===== src/rtl/ls_control_unit_if.sv =====
// ---------------------------------------------------------------------------
// ls_control_unit_if
// Bundle between the load/store control sequencer and the Mini-SRC datapath.
//   ir          : IR contents from the datapath (opcode in ir[31:27])
//   mem_ready   : memory handshake (only honoured with LS_CTRL_MEM_WAIT_EN)
//   PCout..ADD  : datapath control strobes, one-to-one with Datapath inputs
//   run         : 1 while executing, 0 in HALT
//   instr_done  : one-cycle pulse in the final state of each instruction
// Modports:
//   master : the control unit (drives strobes, reads ir/mem_ready)
//   slave  : the datapath side (reads strobes, drives ir/mem_ready)
// ---------------------------------------------------------------------------
interface ls_control_unit_if;
   logic [31:0] ir;
   logic        mem_ready;
   logic        PCout, MARin, IncPC, PCin, Read, Write, MDRin, MDRout, IRin;
   logic        Gra, Grb, Rin, Rout, BAout, Yin, Cout, Zlowin, Zlowout;
   logic        ADD;
   logic        run;
   logic        instr_done;

   modport master (
      input  ir, mem_ready,
      output PCout, MARin, IncPC, PCin, Read, Write, MDRin, MDRout, IRin,
      output Gra, Grb, Rin, Rout, BAout, Yin, Cout, Zlowin, Zlowout,
      output ADD, run, instr_done
   );

   modport slave (
      output ir, mem_ready,
      input  PCout, MARin, IncPC, PCin, Read, Write, MDRin, MDRout, IRin,
      input  Gra, Grb, Rin, Rout, BAout, Yin, Cout, Zlowin, Zlowout,
      input  ADD, run, instr_done
   );
endinterface


===== src/rtl/ls_control_unit.sv =====
// ---------------------------------------------------------------------------
// ls_control_unit
// Control sequencer for the Mini-SRC load/store class (ld, ldi, st, nop,
// halt). Steps the T0..T7 micro-states and decodes the datapath strobes from
// the state register and the opcode in ir[31:27].
// Ports:
//   clock : system clock, rising edge active
//   clear : synchronous active-low reset
//   bus   : ls_control_unit_if.master (ir, mem_ready, strobes, run,
//           instr_done)
// Optional feature macro: LS_CTRL_MEM_WAIT_EN
//   When defined, T1, ld-T6 and st-T7 stall until mem_ready=1, and the st-T7
//   instr_done pulse is qualified by mem_ready. When undefined, mem_ready is
//   ignored and memory is single-cycle.
// ---------------------------------------------------------------------------
module ls_control_unit #(
   parameter logic [4:0] OPC_LD   = 5'b00000,
   parameter logic [4:0] OPC_LDI  = 5'b00001,
   parameter logic [4:0] OPC_ST   = 5'b00010,
   parameter logic [4:0] OPC_HALT = 5'b11011
) (
   input logic              clock,
   input logic              clear,
   ls_control_unit_if.master bus
);

   typedef enum logic [3:0] {
      ST_DEFAULT = 4'b0000,
      ST_T0      = 4'b0111,
      ST_T1      = 4'b1000,
      ST_T2      = 4'b1001,
      ST_T3      = 4'b1010,
      ST_T4      = 4'b1011,
      ST_T5      = 4'b1100,
      ST_T6      = 4'b1101,
      ST_T7      = 4'b1110,
      ST_HALT    = 4'b1111
   } state_t;

   state_t     state;
   logic [4:0] opc;
   logic       is_ld, is_ldi, is_st, is_ls;
   logic       mem_go;
   logic       unused_bits;

   assign opc    = bus.ir[31:27];
   assign is_ld  = (opc == OPC_LD);
   assign is_ldi = (opc == OPC_LDI);
   assign is_st  = (opc == OPC_ST);
   assign is_ls  = is_ld | is_ldi | is_st;

`ifdef LS_CTRL_MEM_WAIT_EN
   // Memory states advance only when the memory acknowledges.
   assign mem_go      = bus.mem_ready;
   assign unused_bits = ^bus.ir[26:0];
`else
   // Single-cycle memory: the handshake is ignored.
   assign mem_go      = 1'b1;
   assign unused_bits = ^{bus.ir[26:0], bus.mem_ready};
`endif

   // Micro-state sequencer; clear=0 wins over every state including HALT.
   always_ff @(posedge clock) begin
      if (!clear) begin
         state <= ST_DEFAULT;
      end else begin
         case (state)
            ST_DEFAULT: state <= ST_T0;
            ST_T0:      state <= ST_T1;
            ST_T1: begin
               if (mem_go) state <= ST_T2;
               else        state <= ST_T1;
            end
            ST_T2:      state <= ST_T3;
            ST_T3: begin
               if (is_ls)                 state <= ST_T4;
               else if (opc == OPC_HALT)  state <= ST_HALT;
               else                       state <= ST_T0;
            end
            ST_T4:      state <= ST_T5;
            ST_T5: begin
               // Only ld/st reach T5 besides ldi; anything else is abandoned.
               if (is_ldi)       state <= ST_T0;
               else if (is_ls)   state <= ST_T6;
               else              state <= ST_DEFAULT;
            end
            ST_T6: begin
               if (is_ld && !mem_go) state <= ST_T6;
               else                  state <= ST_T7;
            end
            ST_T7: begin
               if (is_st && !mem_go) state <= ST_T7;
               else                  state <= ST_T0;
            end
            ST_HALT:    state <= ST_HALT;
            default:    state <= ST_DEFAULT;
         endcase
      end
   end

   // Strobe decode from the state register and opcode (Moore plus opcode).
   always_comb begin
      bus.PCout      = 1'b0;
      bus.MARin      = 1'b0;
      bus.IncPC      = 1'b0;
      bus.PCin       = 1'b0;
      bus.Read       = 1'b0;
      bus.Write      = 1'b0;
      bus.MDRin      = 1'b0;
      bus.MDRout     = 1'b0;
      bus.IRin       = 1'b0;
      bus.Gra        = 1'b0;
      bus.Grb        = 1'b0;
      bus.Rin        = 1'b0;
      bus.Rout       = 1'b0;
      bus.BAout      = 1'b0;
      bus.Yin        = 1'b0;
      bus.Cout       = 1'b0;
      bus.Zlowin     = 1'b0;
      bus.Zlowout    = 1'b0;
      bus.ADD        = 1'b0;
      bus.run        = 1'b1;
      bus.instr_done = 1'b0;
      case (state)
         ST_T0: begin
            bus.PCout = 1'b1;
            bus.MARin = 1'b1;
            bus.IncPC = 1'b1;
            bus.PCin  = 1'b1;
         end
         ST_T1: begin
            bus.Read  = 1'b1;
            bus.MDRin = 1'b1;
         end
         ST_T2: begin
            bus.MDRout = 1'b1;
            bus.IRin   = 1'b1;
         end
         ST_T3: begin
            if (is_ls) begin
               bus.Grb   = 1'b1;
               bus.BAout = 1'b1;
               bus.Yin   = 1'b1;
            end else if (opc == OPC_HALT) begin
               bus.instr_done = 1'b0;
            end else begin
               bus.instr_done = 1'b1;
            end
         end
         ST_T4: begin
            bus.Cout   = 1'b1;
            bus.Zlowin = 1'b1;
            bus.ADD    = 1'b1;
         end
         ST_T5: begin
            if (is_ldi) begin
               bus.Zlowout    = 1'b1;
               bus.Gra        = 1'b1;
               bus.Rin        = 1'b1;
               bus.instr_done = 1'b1;
            end else if (is_ls) begin
               bus.Zlowout = 1'b1;
               bus.MARin   = 1'b1;
            end else begin
               bus.Zlowout = 1'b0;
            end
         end
         ST_T6: begin
            if (is_ld) begin
               bus.Read  = 1'b1;
               bus.MDRin = 1'b1;
            end else if (is_st) begin
               bus.Gra   = 1'b1;
               bus.Rout  = 1'b1;
               bus.MDRin = 1'b1;
            end else begin
               bus.MDRin = 1'b0;
            end
         end
         ST_T7: begin
            if (is_ld) begin
               bus.MDRout     = 1'b1;
               bus.Gra        = 1'b1;
               bus.Rin        = 1'b1;
               bus.instr_done = 1'b1;
            end else if (is_st) begin
               // The store completes only in the cycle memory accepts it.
               bus.Write      = 1'b1;
               bus.instr_done = mem_go;
            end else begin
               bus.instr_done = 1'b0;
            end
         end
         ST_HALT: begin
            bus.run = 1'b0;
         end
         default: begin
            bus.run = 1'b1;
         end
      endcase
   end

endmodule


===== src/flat_wrapper.sv =====
// flat-port wrapper written by rule: the top's interface ports become plain ports
module ls_control_unit_flat 
#(
   parameter logic [4:0] OPC_LD   = 5'b00000,
   parameter logic [4:0] OPC_LDI  = 5'b00001,
   parameter logic [4:0] OPC_ST   = 5'b00010,
   parameter logic [4:0] OPC_HALT = 5'b11011
)
  (clock, clear, bus_ir, bus_mem_ready, bus_PCout, bus_MARin, bus_IncPC, bus_PCin, bus_Read, bus_Write, bus_MDRin, bus_MDRout, bus_IRin, bus_Gra, bus_Grb, bus_Rin, bus_Rout, bus_BAout, bus_Yin, bus_Cout, bus_Zlowin, bus_Zlowout, bus_ADD, bus_run, bus_instr_done);
  ls_control_unit_if bus_i ();
  input logic clock;
  input logic clear;
  input wire logic [$bits(bus_i.ir)-1:0] bus_ir;
  input wire logic [$bits(bus_i.mem_ready)-1:0] bus_mem_ready;
  output wire logic [$bits(bus_i.PCout)-1:0] bus_PCout;
  output wire logic [$bits(bus_i.MARin)-1:0] bus_MARin;
  output wire logic [$bits(bus_i.IncPC)-1:0] bus_IncPC;
  output wire logic [$bits(bus_i.PCin)-1:0] bus_PCin;
  output wire logic [$bits(bus_i.Read)-1:0] bus_Read;
  output wire logic [$bits(bus_i.Write)-1:0] bus_Write;
  output wire logic [$bits(bus_i.MDRin)-1:0] bus_MDRin;
  output wire logic [$bits(bus_i.MDRout)-1:0] bus_MDRout;
  output wire logic [$bits(bus_i.IRin)-1:0] bus_IRin;
  output wire logic [$bits(bus_i.Gra)-1:0] bus_Gra;
  output wire logic [$bits(bus_i.Grb)-1:0] bus_Grb;
  output wire logic [$bits(bus_i.Rin)-1:0] bus_Rin;
  output wire logic [$bits(bus_i.Rout)-1:0] bus_Rout;
  output wire logic [$bits(bus_i.BAout)-1:0] bus_BAout;
  output wire logic [$bits(bus_i.Yin)-1:0] bus_Yin;
  output wire logic [$bits(bus_i.Cout)-1:0] bus_Cout;
  output wire logic [$bits(bus_i.Zlowin)-1:0] bus_Zlowin;
  output wire logic [$bits(bus_i.Zlowout)-1:0] bus_Zlowout;
  output wire logic [$bits(bus_i.ADD)-1:0] bus_ADD;
  output wire logic [$bits(bus_i.run)-1:0] bus_run;
  output wire logic [$bits(bus_i.instr_done)-1:0] bus_instr_done;
  assign bus_i.ir = bus_ir;
  assign bus_i.mem_ready = bus_mem_ready;
  assign bus_PCout = bus_i.PCout;
  assign bus_MARin = bus_i.MARin;
  assign bus_IncPC = bus_i.IncPC;
  assign bus_PCin = bus_i.PCin;
  assign bus_Read = bus_i.Read;
  assign bus_Write = bus_i.Write;
  assign bus_MDRin = bus_i.MDRin;
  assign bus_MDRout = bus_i.MDRout;
  assign bus_IRin = bus_i.IRin;
  assign bus_Gra = bus_i.Gra;
  assign bus_Grb = bus_i.Grb;
  assign bus_Rin = bus_i.Rin;
  assign bus_Rout = bus_i.Rout;
  assign bus_BAout = bus_i.BAout;
  assign bus_Yin = bus_i.Yin;
  assign bus_Cout = bus_i.Cout;
  assign bus_Zlowin = bus_i.Zlowin;
  assign bus_Zlowout = bus_i.Zlowout;
  assign bus_ADD = bus_i.ADD;
  assign bus_run = bus_i.run;
  assign bus_instr_done = bus_i.instr_done;
  ls_control_unit #(.OPC_LD(OPC_LD), .OPC_LDI(OPC_LDI), .OPC_ST(OPC_ST), .OPC_HALT(OPC_HALT)) u_core (.clock(clock), .clear(clear), .bus(bus_i));
endmodule

===== config.mk =====
export PLATFORM = ihp-sg13g2
export DESIGN_NAME = ls_control_unit_flat
export DESIGN_NICKNAME = d
export VERILOG_FILES = /design/src/rtl/ls_control_unit_if.sv /design/src/rtl/ls_control_unit.sv /design/src/flat_wrapper.sv
export SDC_FILE = /design/constraint.sdc
export NUM_CORES = 1
export LEC_CHECK = 0
export ABC_AREA = 1
export BUFFER_PORTS_ARGS = -buffer_cell sg13g2_buf_2
export CAP_MARGIN = 20
export CORE_AREA = 18 18 81 84
export DETAILED_ROUTE_END_ITERATION = 8
export DIE_AREA = 0 0 99 102
export GPL_TIMING_DRIVEN = 0
export PLACE_DENSITY = 0.53
export RECOVER_POWER = 100
export SLEW_MARGIN = 10
export SYNTH_ARGS = -nofsm -noshare
export SYNTH_HDL_FRONTEND = slang
export SYNTH_SLANG_ARGS = --single-unit

===== constraint.sdc =====
create_clock -name clock -period 1.2 [get_ports clock]
set_input_delay 0.12 -clock clock [delete_from_list [all_inputs] [get_ports clock]]
set_output_delay 0.12 -clock clock [all_outputs]
set_load 0.01 [all_outputs]

==> metrics.md, run 1 <==
| Metric | Value |
|---|---|
| Effective utilization at floorplan | `22.26%` |
| Synthesized area | `892.7 sq um` |
| Floorplan die area | `0.01010 sq mm` |
| Top register by number of flip-flops | `u_core.state` |
| Number of remaining DRC errors | `0` |
| Fin crit share | `94.28%` |
| I/O Pins | `56` |
| Synth Instances | `89` |
| Shortest period the worst path allows | `1.131 ns` |
| Largest registers | `u_core.state x4` |
| Worst Skew | `0.0001247 ns` |
| Hold worst-path end | `u_core.state[3]` |
| Data required time of the critical path | `1.08 ns` |
| Yosys warning total | `1` |
| Share of total power in combinational logic | `32.9%` |
| Achievable frequency | `883.9 MHz` |
| Initial DRC count | `25` |
| Total overflow reported by the global router | `0` |
| Largest net degree at the start of global routing | `8` |
| Critical path endpoint category | `output pin` |
| Worst Path Max Fanout | `5` |
| Share of power burned in the clock network | `14.3%` |
| Endpoint of the worst-slack reg-to-reg timing path | `u_core.state[3]` |
| Count of port buffers added during placement | `27` |
| Type of the most critical hold path | `in -> reg` |
| Area of all placed cells without fillers | `0.001156 sq mm` |
| Via count of the routed design | `579` |
| Critical Setup Path Class | `reg -> out` |
| Final setup violating endpoints | `0` |
| Number of distinct library cells after synthesis | `18` |
| Final cell utilization of the core | `28.82%` |
| Share of synthesized area occupied by flip-flops and latches | `21.95%` |
| Antenna violations before repair | `0` |
| Worst Hold Path Cells | `3` |
| Switching power | `183.9 uW` |
| Pin slew with the least headroom to its limit | `0.2319 ns` |
| Hold violation total from the final report | `0` |
| Hold_buf cts | `0` |
| Proportion of power drawn by flip-flops and latches | `52.8%` |
| Max rail drop VDD | `7.189 mV` |
| Growth of design area from synthesis to finish | `29.47%` |
| Insertion delay of the later-clocked pin in the worst-skew pair | `0.13 ns` |
| Die Span Y | `102 um` |
| Number of max-cap violations | `0` |
| DR vias/cell | `4.746` |
| Net count reported at finish | `159` |
| Reg2reg path depth | `4` |
| Yosys reg bits | `4` |
| Total half-perimeter wirelength after legalization and detailed placement | `1963 um` |
| RSZ-0062 raised after global routing | `false` |
| Largest register FFs | `4` |
| Vias in the first global route | `602` |
| Nature of the critical path startpoint | `flop` |
| Row cnt | `17` |
| Cell chosen for the clock root | `sg13g2_buf_2` |
| Worst setup slack for register-to-register paths | `0.29 ns` |
| Clock Path Buffers | `2` |
| Sinks on the clock net | `4` |
| Die Wd | `99 um` |
| Clock slew seen by the registers of the worst setup and hold paths | `0.03 ns` |
| Count of filler cells inserted in the layout | `301` |
| Switching power as a share of total power | `34.08%` |
| Tap Count | `0` |
| Startpoint of the most critical hold path | `clear` |
| Clock tree from TritonCTS | `built` |
| Worst-case headroom to the max-slew limit | `90.75%` |
| Final weighted congestion in routability-driven placement | `0.4882` |
| Fraction of final layout cells sized beyond drive strength 1 | `23.77%` |
| Start of the worst register-to-register path | `u_core.state[0]` |
| Launch point of the worst path | `u_core.state[1]` |
| Power per cell area | `466.9 mW/mm^2` |
| Arrival time reported for the critical path endpoint | `1.01 ns` |
| GRT Overall Usage | `3.066%` |
| Avg Synthesized Cell Area | `10.03 sq um` |
| Pins over their fanout limit | `0` |
| Total wire length after detailed routing | `2166 um` |
| Placement Cell Area | `0.001159 sq mm` |
| Area of the core | `0.004010 sq mm` |
| WL/cell | `17.75 um` |
| Total Neg Setup Slack | `0 ns` |
| Antenna Cells | `0` |
| Post-CTS Setup Inserts | `0` |
| P_leak | `178.7 nW` |
| Num CTS Buffers | `3` |
| Internal Pwr Total | `355.5 uW` |
| Final Slew Violations | `0` |
| Outcome | `finished, final reports clean` |
| Final antenna-violating net count | `0` |
| Global-route wire length before repair | `3470 um` |
| CTS H-Tree Depth | `1` |
| Detailed-router iteration count before antenna repair | `4` |
worst max path at each step:
stage,to,slack (ns),cells past startpoint
2_1_floorplan,u_core.state[3],0.33,4
3_3_place_gp,bus_Gra,0.24,6
3_5_place_dp,bus_Gra,0.23,7
4_1_cts,bus_Gra,0.09,7
5_1_grt,bus_Grb,0.01,7
6_report,bus_Gra,0.07,8
stage by stage:
| stage | worst slack [ns] | power [mW] | std cells | hold slack, ns |
|---|---|---|---|---|
| after global placement | 0.2423 | 0.4689 | 119 | 0.3494 |
| after floorplan | 0.3314 | 0.4119 | 92 | 0.2486 |
| after CTS | 0.08527 | 0.5473 | 122 | 0.2135 |
| final | 0.06862 | 0.5396 | 122 | 0.2070 |
| after global routing | 0.01314 | 0.5750 | 122 | 0.2179 |
| after detailed placement | 0.2322 | 0.4691 | 119 | 0.3506 |
worst max-delay path: stages, from the launching register on:
cell	delay (ns)
sg13g2_dfrbpq_1	0.24
sg13g2_inv_1	0.07
sg13g2_nor2_2	0.06
sg13g2_nand2_1	0.10
sg13g2_nor2_1	0.12
sg13g2_nand2_2	0.09
sg13g2_nand2b_2	0.04
sg13g2_nand2b_1	0.07
sg13g2_buf_2	0.09
power groups by stage:
| stage | Clock, mW | Sequential [mW] | Combinational (mW) |
|---|---|---|---|
| finish | 0.0772 | 0.285 | 0.178 |
| CTS | 0.0784 | 0.284 | 0.185 |
| global route | 0.0863 | 0.289 | 0.200 |
| floorplan | 0 | 0.278 | 0.134 |
| global placement | 0 | 0.288 | 0.181 |
| detailed placement | 0 | 0.286 | 0.183 |
cell usage in the layout, fill, tap and decap left out, drive strengths merged, types with 4 or more instances in the layout:
| cell type | Yosys | final |
|---|---|---|
| nand3 | 6 | 6 |
| nand2b | 4 | 4 |
| nor2 | 18 | 18 |
| nor3 | 6 | 6 |
| nand2 | 19 | 19 |
| dfrbpq | 4 | 4 |
| o21ai | 5 | 5 |
| a21oi | 4 | 4 |
| inv | 14 | 14 |
| tiehi | 1 | 4 |
| buf | 6 | 36 |
kinds of logic after synthesis:
group	synth area share (%)
compound gates	9.146
flops	21.95
simple gates	54.27
other cells	0.8130
buf+inv	13.82
layout make-up:
class | count | area [sq um] | share of cell area, %
clock buffers | 3 | 27.22 | 2.355
repair buffers | 27 | 215.9 | 18.68
flip-flops and latches | 4 | 197.8 | 17.11
multi-input cells | 64 | 562.5 | 48.67
tie cells | 4 | 29.03 | 2.512
inverters | 14 | 79.83 | 6.907
plain buffers | 6 | 43.55 | 3.768
timing repair:
item,4_1_cts,5_1_grt
setup endpoints to repair,0,2
resized for setup,0,1
endpoints found under the hold margin,0,0
cell usage after synthesis:
cell type / count / area (sq um)
sg13g2_nand2_2: 6 / 65.32
sg13g2_nor3_1: 5 / 45.36
sg13g2_nor2_1: 13 / 94.35
sg13g2_tiehi: 1 / 7.258
sg13g2_dfrbpq_1: 4 / 196.0
sg13g2_nand2b_2: 1 / 14.52
sg13g2_inv_1: 12 / 65.32
sg13g2_nand2_1: 13 / 94.35
sg13g2_o21ai_1: 5 / 45.36
sg13g2_buf_1: 6 / 43.55
sg13g2_nor2_2: 5 / 54.43
sg13g2_a21oi_1: 4 / 36.29
sg13g2_nor3_2: 1 / 16.33
sg13g2_nor2b_1: 1 / 9.072
sg13g2_nand3_1: 6 / 54.43
sg13g2_inv_2: 2 / 14.52
sg13g2_or2_1: 1 / 9.072
sg13g2_nand2b_1: 3 / 27.22
per-layer routing:
| layer | vias to the layer above | GRT usage, % | wire length (um) |
|---|---|---|---|
| Metal5 | - | 0 | 0 |
| Metal4 | 0 | 0 | 10 |
| Metal3 | 2 | 4.385 | 856 |
| Metal2 | 240 | 8.275 | 1299 |
| Metal1 | 337 | - | - |
No activity file was read; power rests on OpenSTA's default activity.
==> run 2, diff against run 1 <==
--- a/config.mk
+++ b/config.mk
@@ -11,8 +11,9 @@
 export CORE_AREA = 18 18 81 84
 export DETAILED_ROUTE_END_ITERATION = 8
 export DIE_AREA = 0 0 99 102
+export GPL_ROUTABILITY_DRIVEN = 0
 export GPL_TIMING_DRIVEN = 0
-export PLACE_DENSITY = 0.53
+export PLACE_DENSITY = 0.55
 export RECOVER_POWER = 100
 export SLEW_MARGIN = 10
 export SYNTH_ARGS = -nofsm -noshare
==> constraint.sdc (replaced) <==
create_clock -name clock -period 1 [get_ports clock]
set_input_delay 0.1 -clock clock [delete_from_list [all_inputs] [get_ports clock]]
set_output_delay 0.1 -clock clock [all_outputs]
set_load 0.01 [all_outputs]
==> run 2 against run 1 <==
Critical path depth unchanged; clock power up 22%; the flow now finishes with violations (setup timing); cell count up 20%; sequential share of layout area down 2.9 points; worst setup slack worse by 0.081 ns; largest power group unchanged; critical endpoint unchanged; power up 44%; cell area up 24%; first-iteration DRC count up 72%; hold slack worse by 0.016 ns; non-clock buffer count up 25.
==> metrics.md, run 2 (synthesized netlist as in run 1, its figures left out) <==
| Metric | Value |
|---|---|
| Outcome | `finished with violations (was finished, final reports clean)` |
| Violated checks | `setup timing` |
| Total half-perimeter wirelength after legalization and detailed placement | `1967 um (was 1963 um)` |
| Reg2reg path depth | `6 (was 4)` |
| CTS H-Tree Depth | `1 (unchanged)` |
| Largest registers | `u_core.state x4 (unchanged)` |
| Count of port buffers added during placement | `27 (unchanged)` |
| Fraction of final layout cells sized beyond drive strength 1 | `42.86% (was 23.77%)` |
| Cell chosen for the clock root | `sg13g2_buf_2 (unchanged)` |
| Hold violation total from the final report | `0 (unchanged)` |
| Via count of the routed design | `683 (was 579)` |
| Pins over their fanout limit | `0 (unchanged)` |
| Slowest stage cell on the critical path | `sg13g2_dfrbpq_2 (was sg13g2_dfrbpq_1)` |
| Row cnt | `17 (unchanged)` |
| Power per cell area | `541.7 mW/mm^2 (was 466.9 mW/mm^2)` |
| Worst setup timing slack at the placement stage | `0.06549 ns (was 0.2322 ns)` |
| Num CTS Buffers | `3 (unchanged)` |
| Global-route wire length before repair | `3571 um (was 3470 um)` |
| Pin slew with the least headroom to its limit | `0.1943 ns (was 0.2319 ns)` |
| Slack of the critical path | `-0.01281 ns (was 0.06862 ns)` |
| Worst Path Max Fanout | `5 (unchanged)` |
| Metal2 WL | `1703 um (was 1299 um)` |
| Top register by number of flip-flops | `u_core.state (unchanged)` |
| Worst setup slack for register-to-register paths | `0.02 ns (was 0.29 ns)` |
| Type of the most critical hold path | `in -> reg (unchanged)` |
| WL/cell | `18.22 um (was 17.75 um)` |
| Antenna violations before repair | `0 (unchanged)` |
| Total power consumption of the routed design | `774.5 uW (was 539.6 uW)` |
| Critical path endpoint category | `output pin (unchanged)` |
| Cell breakdown of the critical path | `inv_4 -> nor2_2 -> nand2_2 -> nor2_2 -> nand2_2 -> nand2b_2 -> nand2b_1 -> buf_2 (was inv_1 -> nor2_2 -> nand2_1 -> nor2_1 -> nand2_2 -> nand2b_2 -> nand2b_1 -> buf_2)` |
| Antenna Cells | `0 (unchanged)` |
| Uppermost metal layer occupied by signal nets | `Metal4 (unchanged)` |
| Worst Hold Path Cells | `3 (unchanged)` |
| Routed Metal3 length | `963 um (was 856 um)` |
| Arrival time reported for the critical path endpoint | `0.91 ns (was 1.01 ns)` |
| Nature of the critical path startpoint | `flop (unchanged)` |
| RSZ-0062 raised after global routing | `true (was false)` |
| Largest net degree at the start of global routing | `8 (unchanged)` |
| Growth of design area from synthesis to finish | `60.16% (was 29.47%)` |
| Launch point of the worst path | `u_core.state[1] (unchanged)` |
| Data required time of the critical path | `0.90 ns (was 1.08 ns)` |
| Final setup violating endpoints | `2 (was 0)` |
| Die Wd | `99 um (unchanged)` |
| Commonest cells after routing, fill and taps aside | `sg13g2_buf_2, sg13g2_buf_1, sg13g2_inv_1, sg13g2_nand2_2, sg13g2_nor2_2 (was sg13g2_buf_1, sg13g2_nor2_1, sg13g2_buf_2, sg13g2_nand2_1, sg13g2_inv_1)` |
| Initial DRC count | `43 (was 25)` |
| Hold_buf cts | `0 (unchanged)` |
| Hold worst-path end | `u_core.state[1] (was u_core.state[3])` |
| Most common cell after layout, fill and taps aside | `sg13g2_buf_2 (was sg13g2_buf_1)` |
| Sinks on the clock net | `4 (unchanged)` |
| Worst Skew | `0.0007300 ns (was 0.0001247 ns)` |
| Start of the worst register-to-register path | `u_core.state[1] (was u_core.state[0])` |
| Startpoint of the most critical hold path | `clear (unchanged)` |
| Max rail drop VDD | `3.766 mV (was 7.189 mV)` |
| Number of remaining DRC errors | `0 (unchanged)` |
| Final antenna-violating net count | `0 (unchanged)` |
| Clock slew seen by the registers of the worst setup and hold paths | `0.03 ns (about the same)` |
| GRT Overall Usage | `3.223% (was 3.066%)` |
| Cell count after placement | `119 (unchanged)` |
| Area of the core | `0.004010 sq mm (unchanged)` |
| Fin crit share | `101.3%` |
| Total wire length after detailed routing | `2679 um (was 2166 um)` |
| Net count reported at finish | `184 (was 159)` |
| Worst-case headroom to the max-slew limit | `92.25% (was 90.75%)` |
| Area of all placed cells without fillers | `0.001430 sq mm (was 0.001156 sq mm)` |
| Placement Cell Area | `0.001159 sq mm (unchanged)` |
| Total overflow reported by the global router | `0 (unchanged)` |
| Tap Count | `0 (unchanged)` |
| Achievable frequency | `987.4 MHz` |
| I/O Pins | `56 (unchanged)` |
| P_leak | `163.9 nW (was 178.7 nW)` |
| Routed wire length on Metal4 | `11 um (was 10 um)` |
| Clock Path Buffers | `2 (unchanged)` |
| Effective utilization at floorplan | `22.26% (unchanged)` |
| Critical Setup Path Class | `reg -> out (unchanged)` |
| Largest register FFs | `4 (unchanged)` |
| DR vias/cell | `4.646 (was 4.746)` |
| Detailed-router iteration count before antenna repair | `4 (unchanged)` |
| Final Slew Violations | `0 (unchanged)` |
| Final cell utilization of the core | `35.66% (was 28.82%)` |
| Number of max-cap violations | `0 (unchanged)` |
| Die Span Y | `102 um (unchanged)` |
| Largest stage delay on the critical path | `0.22 ns (was 0.24 ns)` |
| Final non-filler cell total | `147 (was 122)` |
| Count of filler cells inserted in the layout | `290 (was 301)` |
| Floorplan die area | `0.01010 sq mm (unchanged)` |
| Shortest period the worst path allows | `1.013 ns` |
| Endpoint of the worst-slack reg-to-reg timing path | `u_core.state[3] (unchanged)` |
| Clock tree from TritonCTS | `built (unchanged)` |
| Insertion delay of the later-clocked pin in the worst-skew pair | `0.13 ns (about the same)` |
| Vias in the first global route | `628 (was 602)` |
run 2: per-stage QoR:
step | hold WS [ns] | setup TNS (ns)
floorplan | 0.2286 | 0
global placement | 0.3288 | 0
detailed placement | 0.3284 | 0
CTS | 0.1896 | -0.03224
global route | 0.1938 | -0.6754
finish | 0.1913 | -0.01516
run 2: final cells by class:
type	count	area (sq um)	area share [%]
plain buffers	6	43.55	3.046
clock buffers	3	27.22	1.904
inverters	14	87.09	6.091
multi-input cells	64	611.5	42.77
flip-flops and latches	4	203.2	14.21
tie cells	4	29.03	2.030
repair buffers	52	428.2	29.95
run 2: worst max-delay path by stage:
stage | endpoint | cells after the start | slack, ns
6_report | bus_Gra | 8 | -0.01
3_3_place_gp | bus_Gra | 6 | 0.06
4_1_cts | bus_Grb | 7 | -0.02
3_5_place_dp | bus_Gra | 8 | 0.07
5_1_grt | bus_MARin | 5 | -0.08
2_1_floorplan | u_core.state[3] | 4 | 0.13
run 2: worst max-delay path: cells and delay by family, from the launching register on:
kind	cells	cell delay, ns
AND/OR/NAND/NOR	6	0.44
flip-flops	1	0.22
buffers and inverters	2	0.12
run 2: report_power, final:
part	internal (mW)	total (mW)	switching, mW
Clock	0.0583	0.0942	0.0357
Sequential	0.299	0.357	0.0574
Combinational	0.135	0.324	0.188
run 2: routing by layer:
metal	GRT usage, %	vias up
Metal5	0	-
Metal4	0	0
Metal3	4.459	4
Metal2	8.886	294
Metal1	-	385
run 2: what timing repair did:
action | 4_1_cts | 5_1_grt
setup buffers | 7 | 19
endpoints found under the setup margin | 12 | 15
pin swaps | 5 | 13
resized for setup | 7 | 13
==> run 3, diff against run 2 <==
--- a/config.mk
+++ b/config.mk
@@ -5,15 +5,14 @@
 export SDC_FILE = /design/constraint.sdc
 export NUM_CORES = 1
 export LEC_CHECK = 0
-export ABC_AREA = 1
-export BUFFER_PORTS_ARGS = -buffer_cell sg13g2_buf_2
+export BUFFER_PORTS_ARGS = -buffer_cell sg13g2_buf_1
 export CAP_MARGIN = 20
 export CORE_AREA = 18 18 81 84
 export DETAILED_ROUTE_END_ITERATION = 8
 export DIE_AREA = 0 0 99 102
 export GPL_ROUTABILITY_DRIVEN = 0
 export GPL_TIMING_DRIVEN = 0
-export PLACE_DENSITY = 0.55
+export PLACE_DENSITY = 0.58
 export RECOVER_POWER = 100
 export SLEW_MARGIN = 10
 export SYNTH_ARGS = -nofsm -noshare
==> run 3 against run 2 <==
The flow still finishes with violations (setup timing); synthesized cell count unchanged; largest power group is now combinational cells; die area did not move; highest routed layer unchanged; area after synthesis rose by 11%; sequential share of layout area shrank 1.4 points.
==> metrics.md, run 3 <==
| Metric | Value |
|---|---|
| Critical path endpoint category | `output pin (unchanged)` |
| Share of synthesized area occupied by flip-flops and latches | `19.78% (was 21.95%)` |
| Cell chosen for the clock root | `sg13g2_buf_2 (unchanged)` |
| Yosys warning total | `1 (unchanged)` |
| Violated checks | `setup timing (unchanged)` |
| Metal4 Use GR | `0% (unchanged)` |
| Growth of design area from synthesis to finish | `58.61% (was 60.16%)` |
| Top register by number of flip-flops | `u_core.state (unchanged)` |
| Buf/Inv on CP | `2 (unchanged)` |
| Clock slew seen by the registers of the worst setup and hold paths | `0.03 ns (about the same)` |
| Effective utilization at floorplan | `24.71% (was 22.26%)` |
| RSZ-0062 raised after global routing | `true (unchanged)` |
| Grt Metal3 use | `5.686% (was 4.459%)` |
| Net count reported at finish | `181 (was 184)` |
| Synthesized area | `990.7 sq um (was 892.7 sq um)` |
| Antenna Cells | `0 (unchanged)` |
| Floorplan die area | `0.01010 sq mm (unchanged)` |
| Avg Synthesized Cell Area | `11.13 sq um (was 10.03 sq um)` |
| Clock Path Buffers | `2 (unchanged)` |
| Largest stage delay on the critical path | `0.19 ns (was 0.22 ns)` |
| WL/cell | `20.56 um (was 18.22 um)` |
| Total power consumption of the routed design | `774.3 uW (was 774.5 uW)` |
| Most common cell after layout, fill and taps aside | `sg13g2_buf_1 (was sg13g2_buf_2)` |
| Count of filler cells inserted in the layout | `288 (was 290)` |
| Critical path's top delay family | `simple AND/OR/NAND/NOR gates (unchanged)` |
| Startpoint of the most critical hold path | `clear (unchanged)` |
| Tap Count | `0 (unchanged)` |
| DR vias/cell | `5.125 (was 4.646)` |
| Metal2 capacity usage during global routing | `11.28% (was 8.886%)` |
| Shortest period the worst path allows | `1.045 ns (was 1.013 ns)` |
| Largest register FFs | `4 (unchanged)` |
| Total wire length after detailed routing | `2960 um (was 2679 um)` |
| Fin crit share | `104.5% (was 101.3%)` |
| Leading area contributor after synthesis | `sg13g2_dfrbpq_1 (unchanged)` |
| Cell types with the highest counts after synthesis | `sg13g2_nor2_1, sg13g2_buf_1, sg13g2_nand2_1 (was sg13g2_nand2_1, sg13g2_nor2_1, sg13g2_inv_1)` |
| Internal Pwr Total | `529.7 uW (was 492.8 uW)` |
| Total Neg Setup Slack | `-0.1137 ns (was -0.01516 ns)` |
| Pin slew with the least headroom to its limit | `0.1676 ns (was 0.1943 ns)` |
| Area of the core | `0.004010 sq mm (unchanged)` |
| Sinks on the clock net | `4 (unchanged)` |
| Synth Instances | `89 (unchanged)` |
| Largest registers | `u_core.state x4 (unchanged)` |
| Critical Setup Path Class | `reg -> out (unchanged)` |
| Worst Hold Path Cells | `3 (unchanged)` |
| Switching power as a share of total power | `31.57% (was 36.35%)` |
| Antenna violations before repair | `0 (unchanged)` |
| Detailed-router iteration count before antenna repair | `4 (unchanged)` |
| Dominant synthesized flop cell | `sg13g2_dfrbpq_1 (unchanged)` |
| Area of all placed cells without fillers | `0.001571 sq mm (was 0.001430 sq mm)` |
| Worst setup timing slack at the placement stage | `-0.2113 ns (was 0.06549 ns)` |
| Most Used Layer, Global Route | `Metal2 (unchanged)` |
| Most area-consuming cells after synthesis | `sg13g2_dfrbpq_1, sg13g2_nor2_1, sg13g2_a21oi_1 (was sg13g2_dfrbpq_1, sg13g2_nand2_1, sg13g2_nor2_1)` |
| Endpoint of the worst-slack reg-to-reg timing path | `u_core.state[3] (unchanged)` |
| Type of the most critical hold path | `in -> reg (unchanged)` |
| GRT Overall Usage | `4.099% (was 3.223%)` |
| P_leak | `156.4 nW (was 163.9 nW)` |
| Hold_buf cts | `0 (unchanged)` |
| Worst Path Max Fanout | `5 (unchanged)` |
| Arrival time reported for the critical path endpoint | `0.94 ns (was 0.91 ns)` |
| Switching power | `244.4 uW (was 281.5 uW)` |
| Hold worst-path end | `u_core.state[0] (was u_core.state[1])` |
| CTS H-Tree Depth | `1 (unchanged)` |
| Number of distinct library cells after synthesis | `28 (was 18)` |
| Vias in the first global route | `775 (was 628)` |
| Die Span Y | `102 um (unchanged)` |
| Total overflow reported by the global router | `0 (unchanged)` |
| Final setup violating endpoints | `6 (was 2)` |
| Number of max-cap violations | `0 (unchanged)` |
| Share of total power in combinational logic | `51.3% (was 41.8%)` |
| Fraction of synthesized cell area taken by the top area cell type | `19.78% (was 21.95%)` |
| Yosys reg bits | `4 (unchanged)` |
| Commonest cells after routing, fill and taps aside | `sg13g2_buf_1, sg13g2_buf_2, sg13g2_nand2_1, sg13g2_nor2_1, sg13g2_a21oi_1 (was sg13g2_buf_2, sg13g2_buf_1, sg13g2_inv_1, sg13g2_nand2_2, sg13g2_nor2_2)` |
| Worst Skew | `0.001280 ns (was 0.0007300 ns)` |
| Row cnt | `17 (unchanged)` |
| Final antenna-violating net count | `0 (unchanged)` |
| Fraction of final layout cells sized beyond drive strength 1 | `35.42% (was 42.86%)` |
| Initial DRC count | `73 (was 43)` |
| Count of port buffers added during placement | `26 (was 27)` |
| Total half-perimeter wirelength after legalization and detailed placement | `2187 um (was 1967 um)` |
| Slowest stage cell on the critical path | `sg13g2_dfrbpq_2 (unchanged)` |
| Die Wd | `99 um (unchanged)` |
| Reg2reg path depth | `6 (unchanged)` |
| Power per cell area | `492.8 mW/mm^2 (was 541.7 mW/mm^2)` |
| Clock tree from TritonCTS | `built (unchanged)` |
| Share of power burned in the clock network | `12.7% (was 12.2%)` |
| Num CTS Buffers | `3 (unchanged)` |
| Nature of the critical path startpoint | `flop (unchanged)` |
| Global-route wire length before repair | `4737 um (was 3571 um)` |
| Final Slew Violations | `0 (unchanged)` |
| I/O Pins | `56 (unchanged)` |
| Number of remaining DRC errors | `0 (unchanged)` |
| Worst-case headroom to the max-slew limit | `93.31% (was 92.25%)` |
| Hold violation total from the final report | `0 (unchanged)` |
| Outcome | `finished with violations (unchanged)` |
| Pins over their fanout limit | `0 (unchanged)` |
| Insertion delay of the later-clocked pin in the worst-skew pair | `0.14 ns (was 0.13 ns)` |
| Most frequent cell after synthesis | `sg13g2_nor2_1` |
| Max rail drop VDD | `3.773 mV (was 3.766 mV)` |
| Start of the worst register-to-register path | `u_core.state[2] (was u_core.state[1])` |
| Cell breakdown of the critical path | `buf_8 -> nand2_2 -> nor3_2 -> nand2b_2 -> o21ai_1 -> buf_2 (was inv_4 -> nor2_2 -> nand2_2 -> nor2_2 -> nand2_2 -> nand2b_2 -> nand2b_1 -> buf_2)` |
| Placement Cell Area | `0.001237 sq mm (was 0.001159 sq mm)` |
| Slack of the critical path | `-0.04458 ns (was -0.01281 ns)` |
| Data required time of the critical path | `0.90 ns (about the same)` |
| Via count of the routed design | `738 (was 683)` |
| Final cell utilization of the core | `39.19% (was 35.66%)` |
| Proportion of power drawn by flip-flops and latches | `36.0% (was 46.1%)` |
| Achievable frequency | `957.3 MHz (was 987.4 MHz)` |
| Worst setup slack for register-to-register paths | `0.04 ns (was 0.02 ns)` |
| Largest net degree at the start of global routing | `9 (was 8)` |
run 3: routing by layer:
layer	part of all wire, %	routed length, um	vias to the layer above
Metal2	61	1800	325
Metal5	0	0	-
Metal4	0.78	23	0
Metal1	-	-	403
Metal3	38	1136	10
run 3: worst max path at each step:
| stage | depth (start not counted) | to | slack, ns | from |
|---|---|---|---|---|
| after global placement | 5 | bus_instr_done | -0.03 | u_core.state[0] |
| after CTS | 7 | bus_Read | -0.05 | u_core.state[2] |
| after global routing | 6 | bus_Rin | -0.16 | u_core.state[2] |
| after floorplan | 5 | bus_Grb | 0.14 | u_core.state[2] |
| final | 6 | bus_Rin | -0.04 | u_core.state[3] |
| after detailed placement | 7 | bus_instr_done | -0.21 | u_core.state[3] |
run 3: worst min-delay path, cell delays in order:
cell,delay [ns]
sg13g2_buf_1,0.06
sg13g2_inv_1,0.04
sg13g2_a21oi_1,0.04
run 3: cell families (layout without fill, tap and decap cells):
group	Yosys count	after routing	share of synthesized area, %
XOR/XNOR	1	1	1.465
AO/OA/AOI/OAI	17	17	17.58
buffers and inverters	19	71	16.30
other	1	4	0.7326
flip-flops	4	4	19.78
AND/OR/NAND/NOR	47	47	44.14
run 3: through the flow:
stage,hold slack [ns],std cells
finish,0.1395,144
global route,0.1456,144
CTS,0.1350,135
detailed placement,0.2791,123
global placement,0.2767,118
floorplan,0.1911,92
run 3: power by group through the flow:
stage	Clock [mW]	Sequential [mW]	Combinational, mW
5_1_grt	0.110	0.281	0.433
4_1_cts	0.100	0.276	0.347
3_5_place_dp	0	0.272	0.240
2_1_floorplan	0	0.268	0.175
6_report	0.0986	0.279	0.397
3_3_place_gp	0	0.272	0.220
run 3: area by class of cell:
| cell class | count | area, sq um | share of cell area [%] |
|---|---|---|---|
| Multi-Input combinational cell | 65 | 675.0 | 42.96 |
| Timing Repair Buffer | 51 | 489.9 | 31.18 |
| Sequential cell | 4 | 201.4 | 12.82 |
| Buffer | 11 | 114.3 | 7.275 |
| Inverter | 6 | 34.47 | 2.194 |
| Tie cell | 4 | 29.03 | 1.848 |
| Clock buffer | 3 | 27.22 | 1.732 |
run 3: timing repair:
item,4_1_cts,5_1_grt
pin swaps,10,13
setup endpoints to repair,22,25
cloned,0,0
gates resized for setup,34,20
setup buffers,11,10
